<file path="config.mk">
export PLATFORM = asap7
export DESIGN_NAME = bus_arbiter_rr
export DESIGN_NICKNAME = d
export VERILOG_FILES = /design/src/rtl/bus_arbiter_rr_pkg.sv /design/src/rtl/bus_arbiter_rr_rr_pick.sv /design/src/rtl/bus_arbiter_rr.sv
export SDC_FILE = /design/constraint.sdc
export NUM_CORES = 1
export LEC_CHECK = 0
export BUFFER_PORTS_ARGS = -buffer_cell BUFx4_ASAP7_75t_R
export CORE_AREA = 0.5 0.5 4.6 4.8
export CORNER = BC
export DETAILED_ROUTE_END_ITERATION = 8
export DIE_AREA = 0 0 5.1 5.3
export GPL_TIMING_DRIVEN = 0
export PLACE_DENSITY = 0.71
export RECOVER_POWER = 50
export SETUP_SLACK_MARGIN = 20.0
export SLEW_MARGIN = 30
export SYNTH_ARGS = -nofsm -noshare
export SYNTH_HDL_FRONTEND = slang
export SYNTH_SLANG_ARGS = --single-unit
</file>
<file path="constraint.sdc">
# times in ps, capacitances in fF
create_clock -name clk -period 145 [get_ports clk]
set_input_delay 7.25 -clock clk [delete_from_list [all_inputs] [get_ports clk]]
set_output_delay 7.25 -clock clk [all_outputs]
set_load 5 [all_outputs]
</file>
<file path="src/rtl/bus_arbiter_rr_pkg.sv">
// bus_arbiter_rr_pkg: shared bus constants, arbiter defaults and FSM state type
package bus_arbiter_rr_pkg;
  localparam int BUS_DATA_W = 32;
  localparam int BUS_ADDR_W = 32;
  localparam int MASTER_NUM_DEF = 4;
  localparam int TIMEOUT_CYCLES_DEF = 255;
  typedef enum logic {IDLE, OWNED} arb_state_e;
endpackage

</file>
<file path="src/rtl/bus_arbiter_rr_rr_pick.sv">
// rr_pick: combinational round-robin pick, searching upward from last_i+1 with wrap
module rr_pick
  import bus_arbiter_rr_pkg::*;
#(
  parameter int N = MASTER_NUM_DEF,
  parameter int W = $clog2(N)
) (
  input  logic [N-1:0] req_i,
  input  logic [W-1:0] last_i,
  output logic [W-1:0] idx_o,
  output logic         valid_o
);
  logic [W-1:0] j;
  // walk from farthest to nearest so the nearest requester overrides
  always_comb begin
    idx_o = '0;
    j = '0;
    for (int i = N; i >= 1; i--) begin
      j = W'((int'(last_i) + i) % N);
      if (req_i[j]) idx_o = j;
    end
  end
  assign valid_o = |req_i;
endmodule

</file>
<file path="src/rtl/bus_arbiter_rr.sv">
// bus_arbiter_rr: round-robin bus arbiter, IDLE/OWNED FSM with one turnaround cycle.
// Optional watchdog abort enabled by BUS_ARB_TIMEOUT_EN.
module bus_arbiter_rr
  import bus_arbiter_rr_pkg::*;
#(
  parameter int MASTER_NUM = MASTER_NUM_DEF
`ifdef BUS_ARB_TIMEOUT_EN
  , parameter int TIMEOUT_CYCLES = TIMEOUT_CYCLES_DEF
`endif
) (
  input  logic                          clk,
  input  logic                          rst,
  input  logic [MASTER_NUM-1:0]         req_i,
  input  logic                          ready_i,
  output logic [MASTER_NUM-1:0]         grant_o,
  output logic [$clog2(MASTER_NUM)-1:0] owner_o,
  output logic                          busy_o
`ifdef BUS_ARB_TIMEOUT_EN
  , output logic                        timeout_o
`endif
);
  localparam int W = $clog2(MASTER_NUM);
  arb_state_e state_q, state_d;
  logic [MASTER_NUM-1:0] grant_q, grant_d;
  logic [W-1:0] owner_q, owner_d, last_q, last_d, pick_idx;
  logic pick_valid, own_req, tmo_hit;
  rr_pick #(.N(MASTER_NUM), .W(W)) u_pick (
    .req_i(req_i),
    .last_i(last_q),
    .idx_o(pick_idx),
    .valid_o(pick_valid)
  );
  assign own_req = |(req_i & grant_q);
`ifdef BUS_ARB_TIMEOUT_EN
  localparam int CW = (TIMEOUT_CYCLES > 255) ? 16 : 8;
  logic [CW-1:0] cnt_q, cnt_d;
  logic timeout_q, timeout_d;
  // completion and withdrawal both take precedence over the watchdog
  assign tmo_hit = state_q == OWNED && cnt_q == CW'(TIMEOUT_CYCLES - 1) && !ready_i && own_req;
  always_comb begin
    cnt_d = state_q == OWNED ? cnt_q + 1'b1 : '0;
    timeout_d = tmo_hit;
  end
  always_ff @(posedge clk or posedge rst) begin
    if (rst) begin
      cnt_q <= '0;
      timeout_q <= 1'b0;
    end else begin
      cnt_q <= cnt_d;
      timeout_q <= timeout_d;
    end
  end
  assign timeout_o = timeout_q;
`else
  assign tmo_hit = 1'b0;
`endif
  always_comb begin
    state_d = state_q;
    grant_d = grant_q;
    owner_d = owner_q;
    last_d = last_q;
    if (state_q == IDLE) begin
      if (pick_valid) begin
        state_d = OWNED;
        grant_d = MASTER_NUM'(1) << pick_idx;
        owner_d = pick_idx;
        last_d = pick_idx;
      end
    end else if (ready_i || !own_req || tmo_hit) begin
      state_d = IDLE;
      grant_d = '0;
      owner_d = '0;
    end
  end
  always_ff @(posedge clk or posedge rst) begin
    if (rst) begin
      state_q <= IDLE;
      grant_q <= '0;
      owner_q <= '0;
      last_q <= W'(MASTER_NUM - 1);
    end else begin
      state_q <= state_d;
      grant_q <= grant_d;
      owner_q <= owner_d;
      last_q <= last_d;
    end
  end
  assign grant_o = grant_q;
  assign owner_o = owner_q;
  assign busy_o = state_q == OWNED;
endmodule

</file>
# After elaboration in Yosys (flattened, before gate mapping)

Index checks and enable logic that the tools add are counted.

Add/subtract/negate cells: 4
Multiply operators: 0
Divide/modulo/power cells: 0
Magnitude comparators: 4
Equal/unequal tests: 1
Shift operators: 1
Mux-type cells: 21
Bitwise operators: 2
Reductions and logical operators: 7

Operators by type and width:

| kind                | number |
|---|---|
| $mux 2              | 7 |
| $lt 2x3->1 const B  | 4 |
| $mux 4              | 3 |
| $bmux 1 s2          | 4 |
| $reduce_or 4->1     | 2 |
| $mux 1              | 7 |
| $add 2x1->2 const B | 2 |
| $add 2x2->2 const B | 2 |
| $and 4x4->4         | 1 |
| $reduce_and 2->1    | 2 |
| $shl 1x2->4 const A | 1 |
| $ne 2x1->1 const B  | 1 |
| $reduce_bool 2->1   | 1 |
| $logic_not 1->1     | 1 |
| $logic_or 1x1->1    | 1 |
| $not 1->1           | 1 |

Register bits after elaboration: 9
Latch bits: 0
Memory bits (writable): 0
Bits in read-only memories: 0
Input port bits: 7
Output and inout bits: 7
Logic and storage cells: 44
Memories kept: 0

# Depth between registers and ports, before layout

Depth after elaboration: 10
Depth in mapped cells: 5
Gate-level depth less buffers: 5

# By module

From an unflattened synthesis, not the netlist that was laid out.

Cell total of the unflattened synthesis: 70
Area total of the unflattened synthesis: 8.486 µm²

Modules (own cells, without submodules):

| module         | instances | cells an instance | area an instance (µm²) | seq. area each (µm²) |
|---|---|---|---|---|
| bus_arbiter_rr | 1         | 54                | 7.188                  | 3.412 |
| rr_pick        | 1         | 16                | 1.298                  | 0.000 |

# Worst setup path before layout

Ideal clock, no wire load.

Path kind: reg-to-reg
From: register last_q[1]
To: register grant_q[2] (netlist: grant_o[2])
Setup time: 14.7 ps
Arrival time: 145.4 ps
Required time: 130.3 ps
Setup slack: -15.1 ps
Cell stages (with the launch flop): 6
Path buffers: 0
Clock period less this slack: 160.1 ps
Path through: DFFASRHQNx1 INVx1 OA211x2 AO221x1 NOR2x1 AO22x2

Longest elaborated chain between the ends: 10
Elaborated cells on any way between the ends: 19
Classes of those cells: add/sub: 4; shift: 1; mux: 14

RTL lines:

| item                         | line                         | source |
|---|---|---|
| start: declaration           | bus_arbiter_rr.sv:25         | `logic [W-1:0] owner_q, owner_d, last_q, last_d, pick_idx;` |
| start signal: assignment     | bus_arbiter_rr.sv:80         | `last_q <= W'(MASTER_NUM - 1);` |
| start signal: assignment     | bus_arbiter_rr.sv:85         | `last_q <= last_d;` |
| $add 2x1->2                  | bus_arbiter_rr_rr_pick.sv:19 | `j = W'((int'(last_i) + i) % N);` |
| $bmux 1 s2                   | bus_arbiter_rr_rr_pick.sv:20 | `if (req_i[j]) idx_o = j;` |
| $mux 1 (implied by the code) | bus_arbiter_rr_rr_pick.sv:20 |  |
| $mux 2 (3 in series)         | bus_arbiter_rr_rr_pick.sv:20 |  |
| $mux 2 (*)                   | bus_arbiter_rr_rr_pick.sv:20 |  |
| $shl 1x2->4 (*)              | bus_arbiter_rr.sv:65         | `grant_d = MASTER_NUM'(1) << pick_idx;` |
| $mux 4 (*)                   | bus_arbiter_rr.sv:63         | `if (pick_valid) begin` |
| $mux 4 (*)                   | bus_arbiter_rr.sv:62         | `if (state_q == IDLE) begin` |
| end signal: assignment       | bus_arbiter_rr.sv:83         | `grant_q <= grant_d;` |
| end: declaration             | bus_arbiter_rr.sv:24         | `logic [MASTER_NUM-1:0] grant_q, grant_d;` |

Mark *: on every way between the ends. The rest lies on a longest branch, timed or not. The select of a mux whose other input is x is not followed.
A chain may end at the register's enable or synchronous reset.

# Worst setup path after layout

From: register last_q[1]
To: register grant_q[3] (netlist: grant_o[3])

The elaborated chain is that of the path after synthesis.

==> impl_metrics.toml <==
[sta]
finClkSkew_ps = 1.29
setup_viol = 8
worst_pin_slew_ps = 58.6
relSlewSlack_pct = 81.7
rsz0062_at_grt = "yes"
fin_crit_sh_pct = 113
setup_slack_ps = -19.4
whs_ps = 6.59
finalHoldViolations = 0
finalMaxSlewViolations = 0
period_needed_ps = 164
timing.fmax_mhz = 6080

[clock_network]
cts_tree = "built"
clock_sinks = 9
clkTransAtPathRegs_ps = 13
cts-buffers-inserted = 3
clock_latency_ps = 29
clockRootBuffer = "BUFx2"
cts_buffer_depth = 2
h-tree-depth = 1

[cells_and_area]
fin_util_pct = 64.1
final_common_cell = "BUFx4"
fillers = 97
num_antenna_cells = 0
most-common-layout-cells = "13 x BUFx4, 10 x INVx1, 9 x DFFASRHQNx1, 9 x TIEHIx1, 6 x INVx2"
fin_cells = 114
area_delta_synth_final_pct = 45.7
nets = 92
drive_gt1_share_pct = 46.4

[drt]
first_iter_violations = 11
via_per_inst = 5.27
drcViolationCount = 0
first_pass_iters = 3
dr_wl_m4_um = 10
drt_wl_total_um = 144
vias = 601
route.antenna.remaining_nets = 0
wl_m3_um = 77
wl_m2_um = 49
wl_per_cell_um = 1.26

[critical_path]
worstPathRequired_ps = 162
worst_path_max_delay_cell = "DFFASRHQNx1"
cp_data_arrival_time_ps = 181
critPathMaxFanout = 5
critical_path.startpoint_type = "register"
critPathKind = "reg2reg"
cp_cell_sequence = "INVx2 -> OA211x2 -> AO221x1 -> NOR2x1 -> AO22x2"
critical_path.max_stage_delay_ps = 51
crit_path_end_kind = "register"

[logic_synthesis]
ys_types = 19
yosysTopAreaCell = "DFFASRHQNx1"
yosysTopAreaCellShare_pct = 47.3
syn_area_per_cell_um2 = 0.134
yosys-top-cells-area = "DFFASRHQNx1 47%, INVx1 7.3%, AO32x1 6.5%"
syn_inst = 54
ys_seq_area_share_pct = 47.3
synth_seq_cells = 9
synth_warnings = 1
synth_area_um2 = 7.22

[power_and_ir_drop]
ir_worst_vdd_v = 0.0119
p_total_mw = 0.582
p_leak_nw = 4.69
pwr_density_cell_nw_per_um2 = 55400

[floorplanning]
initial_core_util_pct = 44.0
die_y_um = 5.30
fp.dieW_um = 5.10
io-pin-count = 14
coreArea_um2 = 16.4
die_area_um2 = 27.0
rows = 15

[placement]
gp_congestion = 0.491
dpl.hpwl_um = 108
dp_cells = 105
io_buffer_count = 13

[grt]
grt_max_degree = 10
gr-total-overflow = 0
grt_pass1_vias = 622
grtUsageTotal_pct = 7.67
grt_first_pass_wirelength_um = 239

[flow_run]
max_cap_violations = 0

[status]
violations = "setup timing"
status = "complete, but fails checks"

[hold_path]
hold_path_class = "in2async"
cell type report:
| cell class | count | area (µm²) | share of cell area, % |
|---|---|---|---|
| multi-input combinational | 28 | 3.00 | 28.6 |
| clock buffer | 4 | 0.292 | 2.77 |
| tap | 30 | 0.875 | 8.32 |
| tie | 9 | 0.394 | 3.74 |
| timing repair buffer | 18 | 1.75 | 16.6 |
| sequential | 9 | 3.41 | 32.5 |
| inverter | 16 | 0.787 | 7.49 |
sequential cells by signal, summed over array words and instances (netlist names):
register	flops
last_q	2
busy_o	1
owner_o	2
grant_o	4
metrics by stage:
| stage | cell area, µm² | worst slack, ps | setup TNS, ps |
|---|---|---|---|
| finish | 10.5 | -19.4 | -135 |
| global route | 10.5 | -22.8 | -162 |
| CTS | 10.3 | -17.3 | -119 |
| detailed placement | 9.80 | -19.3 | -121 |
| global placement | 9.80 | -17.6 | -112 |
| floorplan | 7.60 | -9.68 | -57.0 |
power breakdown:
group / switching (mW) / leakage [nW] / internal, mW / total (mW)
clock network: 0.0336 / 0.174 / 0.0365 / 0.0701
logic: 0.172 / 3.52 / 0.166 / 0.338
registers: 0.0269 / 0.996 / 0.147 / 0.174
total: 0.232 / 4.69 / 0.350 / 0.582
final timing paths:
path	from	end	slack, ps	depth (start not counted)
max in group asynchronous	rst	last_q[1]$_DFFE_PP1P_	109	3
max	last_q[1]$_DFFE_PP1P_	grant_o[3]$_DFFE_PP0P_	-19	5
max reg2reg	last_q[1]$_DFFE_PP1P_	grant_o[3]$_DFFE_PP0P_	-19	5
min	rst	grant_o[1]$_DFFE_PP0P_	7	3
min in group clk	req_i[0]	grant_o[2]$_DFFE_PP0P_	14	4
min reg2reg	owner_o[0]$_DFFE_PP0P_	owner_o[0]$_DFFE_PP0P_	47	2
critical path, delay by kind of cell (launching register included):
family                 cells  cell delay [ps]
AO/OA/AOI/OAI              3               72
buffers and inverters      1               13
flip-flops                 1               51
AND/OR/NAND/NOR            1               15
routing by layer:
metal,share of wire [%],vias to the layer above,global-route usage (%)
M1,-,236,-
M2,34,311,16.2
M3,53,40,15.5
M4,6.9,14,2.12
M5,4.2,0,3.66
M6,0,0,0
M7,0,-,0
synth_stat cells:
library cell	number
AO21x2	2
OA211x2	2
NAND2x1	1
AO221x1	1
AOI21x1	1
OR3x1	1
OR4x1	1
AO32x1	4
TIEHIx1	1
OR2x2	1
AO21x1	5
AND2x2	1
INVx1	12
AO22x2	2
AO22x1	2
NOR2x1	1
DFFASRHQNx1	9
INVx2	4
OA21x2	3
logic make-up after synthesis:
logic type | count (synthesis) | synth area share (%)
other cells | 1 | 0.606
buf+inv | 16 | 10.5
simple gates | 6 | 7.47
compound gates | 22 | 34.1
flops | 9 | 47.3
repair_timing:
item	in CTS	in global routing
cloned	0	0
endpoints found under the hold margin	7	0
gates resized for setup	0	0
setup endpoints to repair	8	9
setup buffers	2	2
hold buffers	1	0
pin swaps	2	0
Power figures use the tool's default switching activity.
